**src/rtl/jk_mod_counter.sv**
```systemverilog
// Modulo-MODULUS up/down counter with a parallel load, built from one JK flip-flop per bit.
// The state changes on the falling edge of iClk. iReset clears the count asynchronously.
`timescale 1ns/1ps

module jk_ff (
  input  logic clk,
  input  logic rst,
  input  logic j,
  input  logic k,
  output logic q
);
  always_ff @(negedge clk or posedge rst) begin
    if (rst) begin
      q <= 1'b0;
    end else begin
      case ({j, k})
        2'b01:   q <= 1'b0;
        2'b10:   q <= 1'b1;
        2'b11:   q <= ~q;
        default: q <= q;
      endcase
    end
  end
endmodule

module jk_mod_counter #(
  parameter int WIDTH   = 4,
  parameter int MODULUS = 10
) (
  input  logic             iClk,
  input  logic             iReset,
  input  logic             iEn,
  input  logic             iUp,
  input  logic             iLoad,
  input  logic [WIDTH-1:0] iD,
  output logic [WIDTH-1:0] oQ,
  output logic             oTC,
  output logic             oWrap
);
  localparam logic [WIDTH-1:0] MAX_Q = WIDTH'(MODULUS - 1);
  localparam logic [WIDTH:0]   MOD_W = (WIDTH+1)'(MODULUS);

  logic [WIDTH-1:0] q;
  logic [WIDTH-1:0] nxt;
  logic [WIDTH-1:0] j;
  logic [WIDTH-1:0] k;
  logic             at_max;
  logic             at_zero;

  assign at_max  = (q == MAX_Q);
  assign at_zero = (q == '0);

  // A wrap happens exactly when the terminal count is reached on an enabled, non-load edge.
  assign oTC = iEn & ~iLoad & ((iUp & at_max) | (~iUp & at_zero));

  always_comb begin
    nxt = q;
    if (iLoad) begin
      nxt = ({1'b0, iD} < MOD_W) ? iD : '0;
    end else if (iEn) begin
      if (iUp) begin
        nxt = at_max ? '0 : q + 1'b1;
      end else begin
        nxt = at_zero ? MAX_Q : q - 1'b1;
      end
    end
  end

  // Excitation: set the bits that rise, clear the bits that fall, hold the rest.
  assign j = nxt & ~q;
  assign k = ~nxt & q;

  for (genvar i = 0; i < WIDTH; i++) begin : g_bit
    jk_ff u_ff (
      .clk (iClk),
      .rst (iReset),
      .j   (j[i]),
      .k   (k[i]),
      .q   (q[i])
    );
  end

  always_ff @(negedge iClk or posedge iReset) begin
    if (iReset) begin
      oWrap <= 1'b0;
    end else begin
      oWrap <= oTC;
    end
  end

  assign oQ = q;
endmodule

```
**config.mk**
```make
export PLATFORM = ihp-sg13g2
export DESIGN_NAME = jk_mod_counter
export DESIGN_NICKNAME = d
export VERILOG_FILES = /design/src/rtl/jk_mod_counter.sv
export SDC_FILE = /design/constraint.sdc
export NUM_CORES = 1
export LEC_CHECK = 0
export ABC_AREA = 0
export BUFFER_PORTS_ARGS = -buffer_cell sg13g2_buf_2
export CAP_MARGIN = 20
export CORE_AREA = 18 18 81 84
export CTS_CLUSTER_SIZE = 4
export DETAILED_ROUTE_END_ITERATION = 10
export DIE_AREA = 0 0 99 102
export SYNTH_ARGS = -nofsm -noshare
export SYNTH_HDL_FRONTEND = slang
export SYNTH_SLANG_ARGS = --single-unit
```
**constraint.sdc**
```tcl
create_clock -name iClk -period 1.16 [get_ports iClk]
set_clock_uncertainty 0.05 [all_clocks]
set_input_delay 0.174 -clock iClk [delete_from_list [all_inputs] [get_ports iClk]]
set_output_delay 0.174 -clock iClk [all_outputs]
set_load 0.05 [all_outputs]
```
==> impl_metrics.yaml, run 1 <==
global_route:
  grt_pass1_vias: 487
  grt_max_degree: 9
  grt_pass1_wl_um: 2930
  grt_overflow: 0
  antenna_found_initial: 0
  grt_usage_pct: 2.71
sta:
  slew_headroom_pct: 94.3
  worst_pin_slew_ns: 0.143
  setup_tns_ns: -1.38
  setup_slack_ns: -0.362
  rsz0062_at_grt: "yes"
  setup_viol: 9
  drv_fanout: 0
  finalHoldViolations: 0
  drv_slew: 0
  timing.hold.ws_ns: 0.313
place:
  place_ws_ns: -0.293
  gp_congestion: 0.470
  dp_hpwl_um: 1450
  placed_cell_area_um2: 927
  io_buffer_count: 14
  placed_cells: 77
floorplan:
  num_tap_cells: 0
  pin_count: 15
  placementRows: 17
  die_area_um2: 10100
  coreArea_um2: 4010
  die-width_um: 99
  start_util_pct: 17.5
  die_h_um: 102
detailed_routing:
  route.metal4.wl_um: 63
  avgViaCountPerCell: 5.19
  drtIter0Drc: 24
  totalWireLength_um: 1830
  drc_errors: 0
  detail_route.first_pass.iterations: 4
  antenna_left: 0
  wl_metal3_um: 742
  wl_metal2_um: 1020
  vias: 462
  wl_per_cell_um: 20.6
layout:
  n_antenna_cell: 0
  drive_above_1_share_pct: 40.4
  fill_cells: 283
  seq_area_um2: 252
  final_util_pct: 31.3
  fin_area_um2: 1250
  layout_common_cells: "buf_2, buf_1, buf_8, inv_1"
  layoutNonFillerInstCount: 89
  final_common_cell: "buf_2"
  area_growth_pct: 79.0
  multi_input_area_um2: 426
  nets: 99
critical_path:
  r2r_end: "g_bit[2].u_ff.q"
  endpoint_kind: "primary output"
  crit_family: "flip-flops"
  reg2reg_slack_ns: 0.14
  r2r_cells: 6
  cp_data_required_time_ns: 0.94
  path_max_fanout: 3
  critPathCapture: "oTC"
  arrival_ns: 1.30
  slowest_stage: "dfrbpq_2"
  setup.worst_path.class: "reg -> out"
  rr_startpoint: "g_bit[1].u_ff.q"
  crit_buf_inv: 1
  cpPeakStageDelay_ns: 0.20
  critPathLaunchType: "flip-flop"
  path_cells: "and2_2, a21oi_2, nor2_2, buf_8"
  crit_cells: 4
  worstSetupStartpoint: "g_bit[0].u_ff.q"
min_path:
  worstHoldStart: "g_bit[3].u_ff.q"
  hp-class: "reg -> reg"
pwr:
  power.total_mw: 0.658
  cellLeakagePower_nw: 182
  p_per_area_nw_per_um2: 525
  vdd_drop_max_mv: 2.29
clock_tree:
  htreeDepth: 1
  clk_path_buf_depth: 2
  path_clk_slew_ns: 0.03
  clk_latency_ns: 0.18
  cts_root_buf: "buf_2"
  cts_buffers: 3
  cts_tree: "built"
  numClockSinks: 5
synth:
  postSynthAreaPerCell_um2: 13.2
  syn_area_um2: 700
  synth_seq_cells: 5
  yosys-top-cells-area: "dfrbpq_1, nor2_1, a221oi_1"
  synth_top_area_share_pct: 35.0
  syn_nets: 62
  seq_area_frac_synth_pct: 35.0
  synth_warnings: 1
  syn_inst: 53
  synth_cell_type_count: 20
  yosysTopAreaCell: "dfrbpq_1"
outcome:
  status: "finished, violations left"
  failed_checks: "negative setup slack"
flow_run:
  drv_cap: 0
-- worst min-delay path, delay by kind of cell, from the launching register on --
family	cells	cell delay, ns
AND/OR/NAND/NOR	2	0.08
flip-flops	1	0.20
AO/OA/AOI/OAI	1	0.04
-- synthesized netlist by cell type --
library cell  count
nor3_2            1
o21ai_1           4
nand2b_1          3
nor2b_1           1
and2_1            1
nor3_1            2
nand4_1           1
buf_2             1
dfrbpq_1          5
buf_1             4
xor2_1            2
and3_1            1
nand3_1           3
a21oi_1           3
nor2_1            7
inv_1             3
xnor2_1           2
a221oi_1          3
nand2_1           4
a21o_1            2
-- metal layers --
layer	up-vias	part of all wire [%]	track usage [%]
Metal2	194	56	7.24
Metal3	12	41	3.94
Metal1	256	-	-
Metal5	-	0	0
Metal4	0	3.4	0
-- report_power, final --
part	switching (mW)	internal, mW	total, mW
combinational	0.113	0.143	0.256
sequential	0.0121	0.260	0.272
clock	0.0629	0.0667	0.130
total	0.188	0.469	0.658
-- state kept, by name, indices dropped and copies added (netlist names) --
| register | cells |
|---|---|
| oWrap | 1 |
| g_bit.u_ff.q | 4 |
-- area by class of cell --
class	instances	share of cell area [%]
timing repair buffer	33	40.1
multi-input combinational	40	34.0
sequential	5	20.1
clock inverter	6	2.60
clock buffer	3	2.17
inverter	2	1.01
-- kinds of logic after synthesis --
kind of cell	count (synthesis)	share of synthesized area [%]
flops	5	35.0
buf+inv	8	7.77
xor+xnor	4	8.29
compound gates	12	18.9
simple gates	24	30.1
-- worst min path at each step --
| stage | endpoint | slack [ns] | cells after the start |
|---|---|---|---|
| global route | oWrap | 0.34 | 3 |
| detailed placement | oWrap | 0.28 | 3 |
| finish | oWrap | 0.31 | 3 |
| CTS | oWrap | 0.31 | 3 |
| global placement | oWrap | 0.27 | 3 |
| floorplan | g_bit[0].u_ff.q | 0.31 | 2 |
-- timing repair --
item | CTS | global route
pin swaps | 8 | 4
hold buffers | 0 | 0
endpoints found under the setup margin | 9 | 10
setup buffers | 3 | 2
gates resized for setup | 29 | 7
Power figures use the tool's default switching activity.
==> run 2, diff against run 1 <==
==> constraint.sdc (replaced) <==
create_clock -name iClk -period 1.16 [get_ports iClk]
set_clock_uncertainty 0.05 [all_clocks]
set_input_delay 0.116 -clock iClk [delete_from_list [all_inputs] [get_ports iClk]]
set_output_delay 0.116 -clock iClk [all_outputs]
set_load 0.05 [all_outputs]
==> run 2 against run 1 <==
  * The flow still finishes with violations (negative setup slack)
  * Setup slack improved by 0.052 ns
  * Register-to-register slack got worse by 0.11 ns
  * Flip-flop and latch count did not move
  * Clock-buffer cell count did not move
  * First-iteration DRC count rose by 92%
  * Non-clock buffer count rose by 9
  * Critical endpoint unchanged
  * Largest cell class unchanged
==> impl_metrics.yaml, run 2 (synthesis gave the netlist of run 1 again) <==
critical_path:
  cp_data_required_time_ns: 0.99
  arrival_ns: 1.30
  reg2reg_slack_ns: 0.03
  critPathLaunchType: "flip-flop"
  slowest_stage: "dfrbpq_2"
  cpPeakStageDelay_ns: 0.20
  rr_startpoint: "g_bit[0].u_ff.q"
  r2r_end: "g_bit[2].u_ff.q"
  path_max_fanout: 2
  path_cells: "nor3_2, a21oi_2, nor2_2, buf_8"
  crit_buf_inv: 1
  r2r_cells: 7
  endpoint_kind: "primary output"
  crit_family: "flip-flops"
  setup.worst_path.class: "reg -> out"
pwr:
  power.total_mw: 0.734
  p_per_area_nw_per_um2: 515
  clkPwrFrac_pct: 18.4
  vdd_drop_max_mv: 6.89
  p_int_mw: 0.521
  power_frac_comb_pct: 44.6
  p_sw_share_pct: 29.1
  seqPwrFrac_pct: 37.1
  power_switching_mw: 0.213
  cellLeakagePower_nw: 176
layout:
  final_common_cell: "buf_1"
  layout_common_cells: "buf_1, buf_2, buf_8, inv_1, buf_16"
  area_growth_pct: 103
  largest_reg_flops: 4
  n_antenna_cell: 0
  nets: 108
  reg.largest.list: "g_bit.u_ff.q: 4 flops, oWrap: 1 flops"
  top_register: "g_bit.u_ff.q"
  drive_above_1_share_pct: 38.8
sta:
  rsz0062_at_grt: "yes"
  finalHoldViolations: 0
  setup_viol: 9
  setup_tns_ns: -1.26
  setup_slack_ns: -0.310
  drv_slew: 0
  worst_pin_slew_ns: 0.155
  drv_fanout: 0
  slew_headroom_pct: 93.8
floorplan:
  coreArea_um2: 4010
  num_tap_cells: 0
  placementRows: 17
  die_area_um2: 10100
  start_util_pct: 17.5
  die-width_um: 99
  die_h_um: 102
  pin_count: 15
global_route:
  grt_overflow: 0
  grt_pass1_vias: 479
  use_metal3_pct: 4.24
  use_metal4_pct: 0
  top_usage_layer: "Metal2"
  grt_pass1_wl_um: 3280
  use_metal2_pct: 8.84
  antenna_found_initial: 0
  grt_max_degree: 8
  grt_usage_pct: 3.15
detailed_routing:
  wl_metal2_um: 1350
  route.metal4.wl_um: 35
  drc_errors: 0
  drtIter0Drc: 46
  wl_metal3_um: 812
  avgViaCountPerCell: 5.24
  totalWireLength_um: 2200
  wl_per_cell_um: 22.4
  antenna_left: 0
  detail_route.first_pass.iterations: 4
  vias: 514
clock_tree:
  htreeDepth: 1
  numClockSinks: 5
  cts_root_buf: "buf_2"
  clk_path_buf_depth: 2
  cts_buffers: 3
  path_clk_slew_ns: 0.04
  cts_tree: "built"
  clk_latency_ns: 0.18
min_path:
  worstHoldStart: "g_bit[1].u_ff.q"
  hold_end: "oWrap"
  holdPathStages: 3
  hp-class: "reg -> reg"
place:
  dp_hpwl_um: 1450
  gp_congestion: 0.492
  place_ws_ns: -0.256
  io_buffer_count: 14
outcome:
  status: "finished, violations left"
  failed_checks: "negative setup slack"
flow_run:
  drv_cap: 0
## run 2: final cells by class
class	instances	area (um2)
flip-flops and latches	5	252
repair buffers	42	675
inverters	2	10.9
fillers	264	2590
clock buffers	3	27.2
clock inverters	6	32.7
multi-input cells	40	426
## run 2: metal layers
| layer | share of wire [%] | up-vias |
|---|---|---|
| Metal2 | 61 | 231 |
| Metal1 | - | 275 |
| Metal3 | 37 | 8 |
| Metal5 | 0 | - |
| Metal4 | 1.6 | 0 |
## run 2: how the worst max path moves through the flow
| stage | startpoint | end | slack (ns) | depth (start not counted) |
|---|---|---|---|---|
| 3_5_place_dp | iUp | g_bit[3].u_ff.q | -0.26 | 6 |
| 3_3_place_gp | iUp | g_bit[3].u_ff.q | -0.23 | 6 |
| 6_report | g_bit[3].u_ff.q | oTC | -0.31 | 4 |
| 4_1_cts | g_bit[0].u_ff.q | oTC | -0.31 | 4 |
| 5_1_grt | g_bit[2].u_ff.q | oTC | -0.36 | 4 |
| 2_1_floorplan | g_bit[0].u_ff.q | oTC | -0.19 | 3 |
## run 2: power by group through the flow
stage	sequential (mW)	combinational, mW	clock (mW)
after floorplan	0.279	0.101	0.0216
after global placement	0.268	0.166	0.0216
after detailed placement	0.269	0.170	0.0216
after CTS	0.269	0.307	0.134
after global routing	0.273	0.345	0.159
final	0.272	0.327	0.135
## run 2: per-stage QoR
stage                     cells  util, %  area, um2  hold slack, ns
after CTS                    95     34.2       1370           0.310
after floorplan              53        -        737           0.313
final                        98     35.5       1420           0.319
after global routing         98     35.5       1420           0.343
after detailed placement     78     23.3        933           0.283
after global placement       78     23.3        933           0.277
## run 2: tightest hold or removal path, delay by kind of cell (launching register included)
kind | cells | cell delay [ns]
AND/OR/NAND/NOR | 3 | 0.14
flip-flops | 1 | 0.19
## run 2: repair_timing
action / in CTS / in global routing
endpoints found under the setup margin: 9 / 10
hold buffers: 0 / 0
setup buffers: 9 / 4
gates cloned: 0 / 0
pin swaps: 7 / 2
resized for setup: 33 / 9
==> run 3, diff against run 2 <==
--- a/config.mk
+++ b/config.mk
@@ -6,12 +6,13 @@
 export NUM_CORES = 1
 export LEC_CHECK = 0
 export ABC_AREA = 0
-export BUFFER_PORTS_ARGS = -buffer_cell sg13g2_buf_2
 export CAP_MARGIN = 20
 export CORE_AREA = 18 18 81 84
 export CTS_CLUSTER_SIZE = 4
 export DETAILED_ROUTE_END_ITERATION = 10
 export DIE_AREA = 0 0 99 102
+export DONT_BUFFER_PORTS = 1
+export SETUP_SLACK_MARGIN = 0.4
 export SYNTH_ARGS = -nofsm -noshare
 export SYNTH_HDL_FRONTEND = slang
 export SYNTH_SLANG_ARGS = --single-unit
==> run 3 against run 2 <==
  * Routed wire length shrank 18%
  * Largest power group is now registers
  * Global-route usage is 0.33 points lower
  * Die area is the same
  * Critical endpoint unchanged
  * Highest routed layer unchanged
  * Clock power hardly changed
  * Final area decreased by 24%
  * Setup slack gained 0.018 ns
  * Largest cell class is now multi-input gates
  * Sequential power about the same
  * Utilization down 8.7 points
  * The run still ends with negative setup slack unresolved
  * First-iteration DRC count fell by 28%
  * Register-to-register slack improved by 0.14 ns
  * Hold slack improved by 0.040 ns
  * Cell count shrank 24%
==> impl_metrics.yaml, run 3 (synthesis gave the netlist of run 1 again) <==
critical_path:
  r2r_end: "g_bit[2].u_ff.q"
  cp_data_required_time_ns: 0.99
  r2r_cells: 6
  worstSetupStartpoint: "g_bit[0].u_ff.q"
  arrival_ns: 1.29
  endpoint_kind: "primary output"
  critPathCapture: "oTC"
  rr_startpoint: "g_bit[0].u_ff.q"
  reg2reg_slack_ns: 0.17
  path_max_fanout: 3
  setup.worst_path.class: "reg -> out"
  critPathLaunchType: "flip-flop"
detailed_routing:
  antenna_left: 0
  detail_route.first_pass.iterations: 4
  wl_per_cell_um: 24.4
  drc_errors: 0
  totalWireLength_um: 1810
  drtIter0Drc: 33
  vias: 403
  avgViaCountPerCell: 5.45
layout:
  multi_input_area_um2: 428
  final_common_cell: "buf_1"
  nets: 84
  drive_above_1_share_pct: 33.8
  seq_area_um2: 252
  largest_reg_flops: 4
  area_growth_pct: 53.6
  layout_common_cells: "buf_1, inv_1, buf_2"
  top_register: "g_bit.u_ff.q"
  fill_cells: 282
  reg.largest.list: "g_bit.u_ff.q: 4 flops, oWrap: 1 flops"
  n_antenna_cell: 0
clock_tree:
  postCtsHoldBufs: 0
  htreeDepth: 1
  numClockSinks: 5
  cts_root_buf: "buf_2"
  cts_buffers: 3
  clk_latency_ns: 0.18
  cts_tree: "built"
  clk_path_buf_depth: 2
  path_clk_slew_ns: 0.02
sta:
  rsz0062_at_grt: "yes"
  slew_headroom_pct: 91.4
  setup_slack_ns: -0.293
  worst_pin_slew_ns: 0.216
  setup_viol: 7
  drv_fanout: 0
  finalHoldViolations: 0
  setup_tns_ns: -0.915
  drv_slew: 0
outcome:
  status: "finished, violations left"
  failed_checks: "negative setup slack"
floorplan:
  die_area_um2: 10100
  die_h_um: 102
  start_util_pct: 17.5
  coreArea_um2: 4010
  num_tap_cells: 0
  placementRows: 17
  pin_count: 15
  die-width_um: 99
global_route:
  grt_pass1_wl_um: 3000
  grt_overflow: 0
  grt_max_degree: 11
  antenna_found_initial: 0
  grt_usage_pct: 2.82
  grt_pass1_vias: 438
flow_run:
  drv_cap: 0
pwr:
  vdd_drop_max_mv: 2.00
  cellLeakagePower_nw: 190
  power.total_mw: 0.625
  p_per_area_nw_per_um2: 581
place:
  io_buffer_count: 0
  gp_congestion: 0.436
  dp_hpwl_um: 1350
min_path:
  hp-class: "in -> out"
==> run 3: cell count changes in the layout (fill, tap and decap cells not counted), moves of 2 or more <==
cell,previous run,this run
buf_1,18,9
buf_16,5,2
buf_8,10,4
inv_1,8,6
buf_2,12,5
==> run 3: final cells by class <==
| class | count | share of cell area [%] |
|---|---|---|
| multi-input combinational | 40 | 39.8 |
| sequential | 5 | 23.4 |
| timing repair buffer | 18 | 26.3 |
| clock buffer | 3 | 2.53 |
| inverter | 2 | 4.89 |
| clock inverter | 6 | 3.04 |
==> run 3: worst max-delay path, stage by stage, from the launching register on <==
cell and delay (ns):
dfrbpq_2 0.19, and2_1 0.11, a21oi_2 0.06, nor2_2 0.07, buf_8 0.10
==> run 3: worst min-delay path by stage <==
stage,from,endpoint,cells past startpoint
5_1_grt,iLoad,oTC,4
3_5_place_dp,g_bit[1].u_ff.q,g_bit[1].u_ff.q,3
2_1_floorplan,g_bit[0].u_ff.q,g_bit[0].u_ff.q,2
4_1_cts,iLoad,oTC,4
6_report,iLoad,oTC,4
3_3_place_gp,g_bit[1].u_ff.q,g_bit[1].u_ff.q,3
==> run 3: power by group <==
group          internal, mW  switching, mW
Clock                0.0668         0.0663
Sequential            0.260         0.0129
Combinational         0.119          0.100
Total                 0.445          0.179
==> run 3: through the flow <==
step | hold WS [ns] | cell area [um2] | instances | util, % | setup WS [ns]
finish | 0.359 | 1080 | 74 | 26.8 | -0.293
global route | 0.386 | 1080 | 74 | 26.8 | -0.361
CTS | 0.369 | 987 | 72 | 24.6 | -0.278
detailed placement | 0.364 | 816 | 59 | 20.4 | -0.138
global placement | 0.350 | 816 | 59 | 20.4 | -0.133
floorplan | 0.313 | 811 | 53 | - | -0.191
==> run 3: timing repair <==
item / 4_1_cts / 5_1_grt
resized for setup: 18 / 5
pin swaps: 9 / 6
setup endpoints to repair: 11 / 11
setup buffers: 5 / 2
==> run 3: per-layer routing <==
metal | vias to the layer above | wire length (um) | GRT usage (%) | part of all wire, %
Metal5 | - | 0 | 0 | 0
Metal4 | 0 | 50 | 0 | 2.8
Metal3 | 6 | 634 | 3.86 | 35
Metal2 | 171 | 1120 | 7.80 | 62
Metal1 | 226 | - | - | -
